### src/rtl/pid_step_sequencer.sv
// rtl/pid_step_sequencer.sv - initiator-side step sequencer for bilinear PID/transfer-function responders
// Optional done timeout: define PID_SEQ_DONE_TIMEOUT_EN.
module pid_step_sequencer #(
    parameter int DATA_W  = 32,
    parameter int CNT_W   = 16,
    parameter int TIMEOUT = 64
) (
    input  logic              clk,
    input  logic              rst,
    input  logic              run_start,
    input  logic              in_valid,
    output logic              in_ready,
    input  logic [DATA_W-1:0] in_data,
    output logic              pid_rst_user,
    output logic              pid_sta,
    output logic [DATA_W-1:0] pid_x,
    output logic              pid_cvs,
    input  logic              pid_done,
    input  logic [DATA_W-1:0] pid_y,
    output logic              out_valid,
    input  logic              out_ready,
    output logic [DATA_W-1:0] out_data,
    output logic              busy,
    output logic [CNT_W-1:0]  step_cnt,
    output logic              err
);

    localparam logic [2:0] IDLE      = 3'd0;
    localparam logic [2:0] INIT      = 3'd1;
    localparam logic [2:0] WAIT_IN   = 3'd2;
    localparam logic [2:0] ISSUE     = 3'd3;
    localparam logic [2:0] WAIT_DONE = 3'd4;
    localparam logic [2:0] COMMIT    = 3'd5;

    logic [2:0]        r_state;
    logic [2:0]        w_next;
    logic              r_first_step;
    logic              r_pid_rst_user;
    logic              r_pid_sta;
    logic              r_pid_cvs;
    logic [DATA_W-1:0] r_pid_x;
    logic              r_out_valid;
    logic [DATA_W-1:0] r_out_data;
    logic [CNT_W-1:0]  r_step_cnt;
    logic              w_in_ready;
    logic              w_in_xfer;
    logic              w_capture;

`ifdef PID_SEQ_DONE_TIMEOUT_EN
    localparam int TO_W = $clog2(TIMEOUT + 1);
    logic [TO_W-1:0] r_to_cnt;
    logic            r_err;
    logic            w_timeout;
`endif

    // run_start has priority over any upstream transfer in the same cycle
    assign w_in_ready = (r_state == WAIT_IN) && !(r_out_valid && !out_ready) && !run_start;
    assign w_in_xfer  = in_valid && w_in_ready;
    assign w_capture  = (r_state == WAIT_DONE) && pid_done && !run_start;

    always_comb begin
        w_next = r_state;
`ifdef PID_SEQ_DONE_TIMEOUT_EN
        w_timeout = 1'b0;
`endif
        case (r_state)
            IDLE:      if (run_start) w_next = INIT;
            INIT:      w_next = WAIT_IN;
            WAIT_IN:   if (w_in_xfer) w_next = ISSUE;
            ISSUE:     w_next = WAIT_DONE;
            WAIT_DONE: begin
                if (pid_done) begin
                    w_next = COMMIT;
                end
`ifdef PID_SEQ_DONE_TIMEOUT_EN
                else if (r_to_cnt == TO_W'(TIMEOUT - 1)) begin
                    w_next    = IDLE;
                    w_timeout = 1'b1;
                end
`endif
            end
            COMMIT:    w_next = WAIT_IN;
            default:   w_next = IDLE;
        endcase
        if (run_start) begin
            w_next = INIT;
`ifdef PID_SEQ_DONE_TIMEOUT_EN
            w_timeout = 1'b0;
`endif
        end
    end

    always_ff @(posedge clk or negedge rst) begin
        if (!rst) begin
            r_state        <= IDLE;
            r_first_step   <= 1'b1;
            r_pid_rst_user <= 1'b0;
            r_pid_sta      <= 1'b0;
            r_pid_cvs      <= 1'b0;
            r_pid_x        <= '0;
            r_out_valid    <= 1'b0;
            r_out_data     <= '0;
            r_step_cnt     <= '0;
        end else begin
            r_state <= w_next;
            // pulses are decoded from the next state so they line up with the state they belong to
            r_pid_rst_user <= (w_next == INIT);
            r_pid_sta      <= (w_next == ISSUE);
            r_pid_cvs      <= ((w_next == ISSUE) && r_first_step) || (w_next == COMMIT);

            if (w_next == INIT) begin
                r_first_step <= 1'b1;
            end else if (r_state == COMMIT) begin
                r_first_step <= 1'b0;
            end

            if (w_next == INIT) begin
                r_step_cnt <= '0;
            end else if (r_state == COMMIT) begin
                r_step_cnt <= r_step_cnt + 1'b1;
            end

            if (w_in_xfer) begin
                r_pid_x <= in_data;
            end

            // capture beats a same-cycle downstream handshake
            if (run_start && (r_state != IDLE)) begin
                r_out_valid <= 1'b0;
            end else if (w_capture) begin
                r_out_valid <= 1'b1;
                r_out_data  <= pid_y;
            end else if (r_out_valid && out_ready) begin
                r_out_valid <= 1'b0;
            end
        end
    end

`ifdef PID_SEQ_DONE_TIMEOUT_EN
    always_ff @(posedge clk or negedge rst) begin
        if (!rst) begin
            r_to_cnt <= '0;
            r_err    <= 1'b0;
        end else begin
            if (r_state == WAIT_DONE) begin
                r_to_cnt <= r_to_cnt + 1'b1;
            end else begin
                r_to_cnt <= '0;
            end
            if (w_next == INIT) begin
                r_err <= 1'b0;
            end else if (w_timeout) begin
                r_err <= 1'b1;
            end
        end
    end
    assign err = r_err;
`else
    assign err = 1'b0;
`endif

    assign in_ready     = w_in_ready;
    assign pid_rst_user = r_pid_rst_user;
    assign pid_sta      = r_pid_sta;
    assign pid_cvs      = r_pid_cvs;
    assign pid_x        = r_pid_x;
    assign out_valid    = r_out_valid;
    assign out_data     = r_out_data;
    assign busy         = (r_state != IDLE);
    assign step_cnt     = r_step_cnt;

endmodule

### config.mk
export PLATFORM = asap7
export DESIGN_NAME = pid_step_sequencer
export DESIGN_NICKNAME = d
export VERILOG_FILES = /design/src/rtl/pid_step_sequencer.sv
export SDC_FILE = /design/constraint.sdc
export NUM_CORES = 1
export LEC_CHECK = 0
export BUFFER_PORTS_ARGS = -buffer_cell BUFx3_ASAP7_75t_R
export CAP_MARGIN = 20
export CORE_UTILIZATION = 50
export CORNER = TC
export CTS_CLUSTER_DIAMETER = 30
export DETAILED_ROUTE_END_ITERATION = 8
export HOLD_SLACK_MARGIN = 3.0
export PLACE_DENSITY = 0.8
export SETUP_SLACK_MARGIN = 2.0
export SYNTH_ARGS = -nofsm -noshare
export SYNTH_HDL_FRONTEND = slang
export SYNTH_SLANG_ARGS = --single-unit
### constraint.sdc
# times in ps, capacitances in fF
create_clock -name clk -period 330 [get_ports clk]
set_input_delay 66 -clock clk [delete_from_list [all_inputs] [get_ports clk]]
set_output_delay 66 -clock clk [all_outputs]
set_load 3 [all_outputs]
==> key figures, run 1 <==
Min path
  – Hold path start: run_start
  – WHS Path Cells: 1
  – Worst min path class: in -> reg
  – Hold Path End: pid_rst_user

Critical path
  – Setup crit end kind: output port
  – Crit path required time: 264 ps
  – R2R cell count: 5
  – CP most frequent cell: BUFx3
  – R2R Setup Slk: 26 ps
  – Worst Setup SP: r_state[1]
  – Buf/Inv on CP: 3
  – Worst reg2reg startpoint: step_cnt[1]
  – Worst R2R End: step_cnt[13]
  – CP max-delay cell: DFFASRHQNx1
  – Setup crit start kind: register
  – CP Class: reg -> out
  – Kind of cell adding the most delay to the critical path: flip-flops
  – Critical Path Max Stage Delay: 72 ps
  – CP Max Fanout: 5
  – CP arrival: 243 ps
  – Worst path cell trace: INVx1 > BUFx3 > AND5x2 > BUFx3

Yosys
  – Register area share after synthesis: 0.5760
  – XOR/XNOR Fraction of Synth Area: 0.01435
  – Top_reg_cell synth: DFFASRHQNx1
  – Cells after Synth: 402
  – Post-synthesis cell type count: 28
  – Yosys reg bits: 88
  – Post-synthesis adder-cell area fraction: 0
  – Simple-Gate Fraction of Synth Area: 0.1770
  – Asr flop ratio synth: 1.000
  – Compound-Gate Fraction of Synth Area: 0.1271
  – Largest family of logic cells by synthesized area: simple AND/OR/NAND/NOR gates
  – Post-synthesis area per instance: 0.1441 um^2
  – Netlist Area Pre-Place: 57.91 um^2
  – YS warnings: 1

Run status
  – Outcome: complete, no violations

Die
  – Die height: 12.76 um
  – Row cnt: 39
  – Num ports: 157
  – Core area: 112.6 um^2
  – Effective utilization at floorplan: 0.5144
  – Die area: 162.9 um^2
  – Die X: 12.76 um

Timing
  – # setup viols final: 0
  – Final hold violations: 0
  – Final Cycle Share: 0.9369
  – Minimum clock period: 309.2 ps
  – Unrepaired setup endpoints after global routing: false
  – Setup Skew: 4.172 ps
  – Final hold slack: 9.672 ps
  – Worst-Margin Slew: 129.5 ps
  – Post-route setup slack: 20.82 ps
  – Setup TNS: 0 ps
  – Max-slew violation count: 0
  – Peak Freq: 3.234 GHz
  – Slew margin rel.: 0.5954

Final layout
  – Share of cells above drive strength 1: 0.3241
  – Fillers: 594
  – Area Overhead vs Synth: 35.83%
  – Post-route insts no fill: 726
  – Post-Route Utilization: 0.6987
  – ANT cells: 0
  – Multi-input gate area: 18.44 um^2
  – Nets: 713
  – Sequential cell area: 33.36 um^2

Detailed routing
  – Initial DRC count: 132
  – Routed vias: 4,331
  – ANT nets after route: 0
  – DRC violations left: 0
  – Total Wirelength: 1214 um
  – Avg Vias per Cell: 5.966
  – DR pass1 iterations: 4
  – DRT M2 WL: 444 um
  – Routed len/inst: 1.672 um
  – M4 wire length: 151 um
  – M3 WL: 529 um

Place
  – Place WS: 26.93 ps
  – GPL Wtd Cong: 0.5368
  – Port-buffer cells: 155
  – Detailed Place HPWL: 924.2 um
  – # placed instances: 710

GRT
  – All-Layer GR Usage: 0.09071
  – First-pass GRT wire length: 1928 um
  – Vias in the first global route: 4,108
  – Grt ovf: 0
  – Largest net degree at the start of global routing: 67

Clocking
  – Post-CTS Setup Repair Bufs: 0
  – CTS Buf Count: 9
  – CTS H-Tree Depth: 3
  – Max clock buf depth: 2
  – CTS tree: done
  – Clk root buf: BUFx4
  – Clk slew on worst S/H paths: 26 ps
  – Sink Count: 88
  – Resized cells post-CTS: 0
  – Clock latency on the worst-skew pair: 63 ps
  – Post-CTS Hold Buffers: 0

Power
  – Max IR drop VDD: 6.551 mV
  – Leak: 59.75 nW
  – Pwr dens: 10,810 nW/um^2

Job
  – Max-cap violations: 0
## worst max-delay path by stage
stage / to / slack, ps / depth (start not counted)
2_1_floorplan: step_cnt[12] / 36 / 7
3_3_place_gp: step_cnt[13] / 33 / 5
3_5_place_dp: step_cnt[13] / 27 / 5
4_1_cts: in_ready / 20 / 4
5_1_grt: in_ready / 12 / 4
6_report: in_ready / 21 / 4
## cell usage in the layout (no fill, tap or decap), types with 2 or more instances in the layout
cell type | synthesis | final
BUFx10 | 0 | 3
AND3x1 | 40 | 40
DFFASRHQNx1 | 88 | 88
AND2x2 | 7 | 7
NOR2x1 | 31 | 31
BUFx2 | 16 | 2
TIEHIx1 | 1 | 88
OR2x2 | 7 | 7
OR4x1 | 2 | 2
BUFx4 | 0 | 9
XNOR2x2 | 3 | 3
AOI21x1 | 3 | 3
OAI21x1 | 7 | 7
AND3x2 | 2 | 2
XNOR2x1 | 2 | 2
AO21x1 | 66 | 66
INVx1 | 86 | 86
OA21x2 | 3 | 3
NAND2x1 | 7 | 7
OR5x1 | 3 | 3
BUFx8 | 0 | 2
BUFx3 | 5 | 165
INVx3 | 1 | 2
INVx2 | 3 | 3
OR3x1 | 12 | 12
## power by group
part           internal, mW  switching (mW)  leakage (nW)
clock                 0.102           0.100          2.38
sequential            0.316          0.0340          14.1
combinational         0.150           0.149          43.3
## layout make-up
type | instances | area share
repair buffers | 167 | 0.1880
clock buffers | 15 | 0.02317
flip-flops and latches | 88 | 0.4241
tie cells | 89 | 0.04949
well taps | 78 | 0.02892
inverters | 90 | 0.05097
clock inverters | 1 | 0.0009268
multi-input cells | 198 | 0.2345
## flip-flops by register name, indices dropped and copies added, names as in the netlist
register,count
pid_cvs,1
out_data,32
r_state,3
r_first_step,1
step_cnt,16
pid_rst_user,1
pid_x,32
pid_sta,1
out_valid,1
## through the flow
| step | total power [mW] | cell area (um^2) |
|---|---|---|
| floorplan | 0.5279 | 61.72 |
| global placement | 0.6529 | 76.76 |
| detailed placement | 0.6570 | 76.76 |
| CTS | 0.8556 | 78.66 |
| global route | 0.8794 | 78.66 |
| finish | 0.8501 | 78.66 |
## cell usage after synthesis (all sizes together) (2+ instances only)
cell        n  area [um^2]
OR4         2       0.2041
AND3       42        3.703
INV        90        4.010
AOI21       3       0.3499
NOR2       31        2.712
NAND2       7       0.6124
OR3        12        1.050
OR2         7       0.6124
OAI21       7       0.8165
DFFASRHQN  88        33.36
XNOR2       5       0.8311
AO21       66        5.774
OR5         3       0.3499
AND2        7       0.6124
BUF        24        2.012
OA21        3       0.3062
## cells by family after synthesis
family | count (synthesis)
simple gates | 113
compound gates | 80
buf+inv | 114
xor+xnor | 5
flops | 88
other cells | 2
## layer usage
metal | vias up | share of wire | track usage
M7 | - | 0 | 0
M6 | 0 | 0 | 0
M5 | 0 | 0.073 | 0.04941
M4 | 90 | 0.12 | 0.03741
M3 | 325 | 0.44 | 0.1580
M2 | 2280 | 0.37 | 0.2105
M1 | 1636 | - | -
No activity file was read; power rests on OpenSTA's default activity.
==> run 2, diff against run 1 <==
--- a/config.mk
+++ b/config.mk
@@ -11,8 +11,10 @@
 export CORNER = TC
 export CTS_CLUSTER_DIAMETER = 30
 export DETAILED_ROUTE_END_ITERATION = 8
+export GPL_ROUTABILITY_DRIVEN = 0
 export HOLD_SLACK_MARGIN = 3.0
 export PLACE_DENSITY = 0.8
+export REMOVE_ABC_BUFFERS = 1
 export SETUP_SLACK_MARGIN = 2.0
 export SYNTH_ARGS = -nofsm -noshare
 export SYNTH_HDL_FRONTEND = slang
==> constraint.sdc (replaced) <==
# times in ps, capacitances in fF
create_clock -name clk -period 330 [get_ports clk]
set_input_delay 16.5 -clock clk [delete_from_list [all_inputs] [get_ports clk]]
set_output_delay 16.5 -clock clk [all_outputs]
set_load 3 [all_outputs]
==> run 2 against run 1 <==
Compared with the run above:
- clock skew is 0.72 ps higher
- wire length is 32% higher
- non-clock buffer count is 161 higher
- clock-buffer cell count is 3 lower
- sequential cell count stayed put
- core utilization is 10 points higher
- via count is 23% higher
- design area is 15% higher
- total power is 6.1% higher
- first-iteration DRC count is 11% lower
- combinational power is 19% higher
- critical path type is now reg -> reg
- critical endpoint is now pid_x[12]
- largest cell class unchanged
==> key figures, run 2 (same netlist as run 1, synthesis figures left out) <==
Run status
  – Outcome: complete, no violations

Clocking
  – Post-CTS Hold Buffers: 146 (+146)
  – Sink Count: 88 (unchanged)
  – CTS H-Tree Depth: 3 (unchanged)
  – Max clock buf depth: 2 (unchanged)
  – Post-CTS Setup Repair Bufs: 0 (unchanged)
  – Clk slew on worst S/H paths: 25 ps (about the same)
  – CTS Buf Count: 9 (unchanged)
  – Resized cells post-CTS: 0 (unchanged)
  – CTS tree: done
  – Clk root buf: BUFx4
  – Clock latency on the worst-skew pair: 65 ps (+2 ps)

Critical path
  – Setup crit end kind: register
  – CP max-delay cell: DFFASRHQNx1
  – Worst reg2reg startpoint: r_state[1]
  – CP Class: reg -> reg
  – Setup crit start kind: register
  – Buf/Inv on CP: 4 (+1)
  – Worst R2R End: pid_x[12]
  – CP Max Fanout: 52 (+47)
  – Worst path cell trace: INVx1 > BUFx3 > AND5x2 > AND2x2 > BUFx6f > NOR2x1 > AO21x1 > BUFx2
  – R2R Setup Slk: 14 ps (-13 ps)
  – R2R cell count: 8 (+3)
  – Kind of cell adding the most delay to the critical path: buffers and inverters
  – Critical Path Max Stage Delay: 73 ps (about the same)
  – Crit path required time: 391 ps (+127 ps)
  – CP arrival: 377 ps (+134 ps)

Detailed routing
  – Total Wirelength: 1605 um (+32%)
  – Routed vias: 5,319 (+23%)
  – Routed len/inst: 1.809 um (+8.2%)
  – Avg Vias per Cell: 5.997 (+0.52%)
  – Initial DRC count: 118 (-11%)
  – DRC violations left: 0 (unchanged)
  – DR pass1 iterations: 4 (unchanged)
  – ANT nets after route: 0 (unchanged)

Place
  – Place WS: 20.98 ps (-5.945 ps)
  – Port-buffer cells: 155 (unchanged)
  – Detailed Place HPWL: 943.3 um (+2.1%)

Timing
  – Final hold violations: 0 (unchanged)
  – Peak Freq: 3.161 GHz (-2.3%)
  – Worst-Margin Slew: 219.8 ps (+90.27 ps)
  – Unrepaired setup endpoints after global routing: false
  – Post-route setup slack: 13.68 ps (-7.136 ps)
  – Setup TNS: 0 ps (unchanged)
  – Max-slew violation count: 0 (unchanged)
  – Slew margin rel.: 0.3133 (-0.2821)
  – # setup viols final: 0 (unchanged)
  – Setup Skew: 4.890 ps (+0.7187 ps)
  – Final Cycle Share: 0.9585 (+0.02163)
  – Minimum clock period: 316.3 ps (+7.136 ps)

Final layout
  – Nets: 874 (+23%)
  – Area Overhead vs Synth: 55.84%
  – Commonest non-fill, non-tap cell in the layout: BUFx2
  – Most frequent cells in the layout: BUFx2, BUFx3, DFFASRHQNx1, TIEHIx1, INVx1
  – Share of cells above drive strength 1: 0.4586 (+0.1345)
  – ANT cells: 0 (unchanged)

Die
  – Die height: 12.76 um (unchanged)
  – Die area: 162.9 um^2 (unchanged)
  – Die X: 12.76 um (unchanged)
  – Row cnt: 39 (unchanged)
  – Effective utilization at floorplan: 0.5144 (unchanged)
  – Num ports: 157 (unchanged)
  – Core area: 112.6 um^2 (unchanged)

GRT
  – GR Layer Usage M2: 0.2433 (+0.03274)
  – First-pass GRT wire length: 2386 um (+24%)
  – Gr busiest metal: M2
  – M3 usage: 0.2382 (+0.08022)
  – Vias in the first global route: 4,981 (+21%)
  – Largest net degree at the start of global routing: 53 (-21%)
  – All-Layer GR Usage: 0.1132 (+0.02245)
  – M4 Usage GRT: 0.03741 (unchanged)
  – Grt ovf: 0 (unchanged)

Power
  – Max IR drop VDD: 6.702 mV (+2.3%)
  – Pwr dens: 9998 nW/um^2 (-7.5%)
  – Leak: 70.29 nW (+18%)

Job
  – Max-cap violations: 0 (unchanged)

Min path
  – Worst min path class: in -> reg
  – Hold path start: in_data[9]
  – Hold Path End: pid_x[9]
  – WHS Path Cells: 4 (+3)
-- run 2: cell types whose count changed in the layout (fill, tap and decap cells not counted), sizes merged --
cell and delta:
BUF +158, INV +3
-- run 2: tightest hold or removal path, cell delays in order --
cell    delay (ps)
BUFx2           15
BUFx3           16
BUFx2           18
AO21x1          20
-- run 2: worst max path at each step --
stage                            from      endpoint  slack (ps)  cells after the start
after floorplan            r_state[2]     out_valid         -45                      4
after detailed placement  step_cnt[2]  step_cnt[13]          21                      5
after global routing      step_cnt[1]  step_cnt[14]          10                      5
after global placement    step_cnt[2]  step_cnt[12]          27                      5
after CTS                 step_cnt[2]  step_cnt[13]          22                      5
final                      r_state[1]     pid_x[12]          14                      8
-- run 2: per-layer routing --
metal	vias up	part of all wire	wire [um]
M1	1958	-	-
M2	2798	0.31	493
M3	477	0.51	822
M4	86	0.14	228
M5	0	0.038	61
M6	0	0	0
M7	-	0	0
-- run 2: stage by stage --
stage | cells | total power [mW] | utilization | hold slack, ps | area, um^2
2_1_floorplan | 465 | 0.5246 | - | -10.17 | 59.71
3_3_place_gp | 707 | 0.6527 | 0.6795 | 30.84 | 76.50
3_5_place_dp | 707 | 0.6574 | 0.6795 | 30.82 | 76.50
4_1_cts | 869 | 0.8884 | 0.7900 | -17.32 | 88.94
5_1_grt | 887 | 0.9293 | 0.8016 | 2.833 | 90.25
6_report | 887 | 0.9024 | 0.8016 | 5.675 | 90.25
-- run 2: layout make-up --
cell class / instances / area [um^2]
repair buffers: 328 / 26.48
well taps: 78 / 2.274
multi-input cells: 198 / 18.44
clock buffers: 12 / 1.502
clock inverters: 4 / 0.2916
flip-flops and latches: 88 / 33.36
fillers: 471 / 22.34
inverters: 90 / 4.010
tie cells: 89 / 3.893
-- run 2: where the power goes --
| group | internal [mW] | switching, mW |
|---|---|---|
| logic | 0.184 | 0.171 |
| clock network | 0.0894 | 0.106 |
| registers | 0.316 | 0.0364 |
| total | 0.589 | 0.313 |
==> run 3, diff against run 2 <==
--- a/config.mk
+++ b/config.mk
@@ -7,15 +7,18 @@
 export LEC_CHECK = 0
 export BUFFER_PORTS_ARGS = -buffer_cell BUFx3_ASAP7_75t_R
 export CAP_MARGIN = 20
-export CORE_UTILIZATION = 50
+export CELL_PAD_IN_SITES_DETAIL_PLACEMENT = 1
+export CELL_PAD_IN_SITES_GLOBAL_PLACEMENT = 1
+export CORE_UTILIZATION = 40
 export CORNER = TC
 export CTS_CLUSTER_DIAMETER = 30
 export DETAILED_ROUTE_END_ITERATION = 8
 export GPL_ROUTABILITY_DRIVEN = 0
 export HOLD_SLACK_MARGIN = 3.0
-export PLACE_DENSITY = 0.8
+export PLACE_DENSITY_LB_ADDON = 0.1
 export REMOVE_ABC_BUFFERS = 1
 export SETUP_SLACK_MARGIN = 2.0
+export SLEW_MARGIN = 20
 export SYNTH_ARGS = -nofsm -noshare
 export SYNTH_HDL_FRONTEND = slang
 export SYNTH_SLANG_ARGS = --single-unit
==> run 3 against run 2 <==
Compared with the run above:
- worst setup slack improved by 3.7 ps
- clock-buffer cell count increased by 1
- via count decreased by 0.70%
- total power increased by 1.8%
- critical path depth decreased by 3
- clock skew decreased by 0.20 ps
- cell count increased by 2.1%
- core utilization decreased by 16 points
- critical endpoint is now step_cnt[14]
- largest power group unchanged
==> key figures, run 3 (same netlist as run 1, synthesis figures left out) <==
Min path
  – Hold path start: in_data[22]
  – Worst min path class: in -> reg
  – Hold Path End: pid_x[22]
  – WHS Path Cells: 4 (unchanged)

Die
  – Die height: 14.03 um (+10%)
  – Die area: 196.9 um^2 (+21%)
  – Num ports: 157 (unchanged)
  – Row cnt: 44 (+13%)
  – Die X: 14.03 um (+10%)
  – Effective utilization at floorplan: 0.4066 (-0.1077)
  – Core area: 142.4 um^2 (+26%)

Timing
  – # setup viols final: 0 (unchanged)
  – Final hold violations: 0 (unchanged)
  – Worst-Margin Slew: 218.1 ps (-1.696 ps)
  – Slew margin rel.: 0.3186 (+0.005300)
  – Peak Freq: 3.198 GHz (+1.2%)
  – Minimum clock period: 312.7 ps (-3.669 ps)
  – Final Cycle Share: 0.9474 (-0.01112)
  – Setup Skew: 4.688 ps (-0.2022 ps)
  – Setup TNS: 0 ps (unchanged)
  – Unrepaired setup endpoints after global routing: false
  – Final hold slack: 6.939 ps (+1.264 ps)
  – Max-slew violation count: 0 (unchanged)

Detailed routing
  – Routed vias: 5,282 (-0.70%)
  – DRC violations left: 0 (unchanged)
  – Initial DRC count: 80 (-32%)
  – ANT nets after route: 0 (unchanged)
  – Avg Vias per Cell: 5.830 (-2.8%)
  – DR pass1 iterations: 4 (unchanged)
  – Total Wirelength: 1750 um (+9.0%)
  – Routed len/inst: 1.932 um (+6.7%)

Power
  – Switching Fraction: 0.3436 (-0.003650)
  – Max IR drop VDD: 2.960 mV (-56%)
  – Clock power frac: 0.208 (-0.008)
  – Psw: 315.5 uW (+0.68%)
  – Internal Dissipation: 602.6 uW (+2.3%)
  – Sequential power share: 0.384 (-0.006)
  – Design Power: 918.2 uW (+1.8%)
  – Leak: 71.05 nW (+1.1%)
  – Pwr dens: 10,070 nW/um^2 (+0.69%)
  – Gate power share: 0.408 (+0.014)

Clocking
  – Max clock buf depth: 2 (unchanged)
  – Clk slew on worst S/H paths: 26 ps (about the same)
  – CTS Buf Count: 9 (unchanged)
  – CTS H-Tree Depth: 3 (unchanged)
  – Clk root buf: BUFx4
  – CTS tree: done
  – Resized cells post-CTS: 0 (unchanged)
  – Clock latency on the worst-skew pair: 65 ps (about the same)
  – Sink Count: 88 (unchanged)

Critical path
  – Worst R2R End: step_cnt[14]
  – CP Class: reg -> reg
  – Worst reg2reg startpoint: step_cnt[2]
  – CP Max Fanout: 9 (-83%)
  – Setup crit start kind: register
  – CP arrival: 358 ps (-19 ps)
  – Setup crit end kind: register
  – Crit path required time: 376 ps (-15 ps)
  – R2R Setup Slk: 17 ps (+4 ps)
  – R2R cell count: 5 (-3)

Final layout
  – Nets: 884 (+1.1%)
  – ANT cells: 0 (unchanged)
  – Fillers: 1,174 (+150%)
  – Share of cells above drive strength 1: 0.4645 (+0.005957)
  – Most frequent cells in the layout: BUFx2, BUFx3, DFFASRHQNx1, TIEHIx1, INVx1
  – Finished Cell Area: 91.20 um^2 (+1.1%)
  – Area Overhead vs Synth: 57.48%
  – Post-Route Utilization: 0.6404 (-0.1613)
  – Commonest non-fill, non-tap cell in the layout: BUFx2

GRT
  – All-Layer GR Usage: 0.1076 (-0.005575)
  – Grt ovf: 0 (unchanged)
  – Largest net degree at the start of global routing: 48 (-9.4%)
  – First-pass GRT wire length: 2673 um (+12%)
  – Vias in the first global route: 5,324 (+6.9%)

Place
  – Port-buffer cells: 155 (unchanged)
  – Detailed Place HPWL: 1006 um (+6.6%)
  – Placed Instance Area: 76.97 um^2 (+0.61%)

Run status
  – Outcome: complete, no violations

Job
  – Max-cap violations: 0 (unchanged)
==> run 3: per-stage QoR <==
step / setup WS [ps] / instances
after floorplan: -45.41 / 465
after global placement: 26.52 / 719
after detailed placement: 18.98 / 719
after CTS: 18.71 / 883
after global routing: 11.10 / 906
final: 17.35 / 906
==> run 3: layout make-up <==
cell class                 instances  area [um^2]  area share
clock inverter                     2       0.1458    0.001599
clock buffer                      13        1.545     0.01695
tap                               88        2.566     0.02814
tie                               89        3.893     0.04269
sequential                        88        33.36      0.3658
timing repair buffer             338        27.24      0.2986
multi-input combinational        198        18.44      0.2022
inverter                          90        4.010     0.04396
==> run 3: how the worst max path moves through the flow <==
| stage | start | endpoint | depth (start not counted) |
|---|---|---|---|
| after floorplan | r_state[2] | out_valid | 4 |
| after global placement | step_cnt[2] | step_cnt[13] | 5 |
| after detailed placement | step_cnt[2] | step_cnt[14] | 5 |
| after global routing | step_cnt[2] | step_cnt[12] | 5 |
| after CTS | step_cnt[2] | step_cnt[14] | 5 |
| final | step_cnt[2] | step_cnt[14] | 5 |
==> run 3: critical path: stages (launching register included) <==
cell and delay [ps]:
DFFASRHQNx1 73, OR2x2 31, OR5x1 58, OR4x1 74, OR3x1 42, AOI21x1 14
==> run 3: routing by layer <==
| metal | vias to the layer above | GRT usage | wire length [um] |
|---|---|---|---|
| M5 | 0 | 0.03353 | 70 |
| M3 | 383 | 0.2285 | 904 |
| M1 | 1977 | - | - |
| M7 | - | 0 | 0 |
| M4 | 81 | 0.03700 | 171 |
| M2 | 2841 | 0.2249 | 604 |
| M6 | 0 | 0 | 0 |
==> run 3: what timing repair did <==
item,CTS,global route
hold buffers,149,23
endpoints found under the hold margin,120,12
setup buffers,0,0
==> run 3: power by group through the flow <==
stage	Combinational, mW	Sequential, mW	Clock (mW)
after global routing	0.392	0.356	0.202
after global placement	0.299	0.356	0
final	0.375	0.352	0.191
after detailed placement	0.300	0.357	0
after floorplan	0.171	0.353	0
after CTS	0.362	0.350	0.193
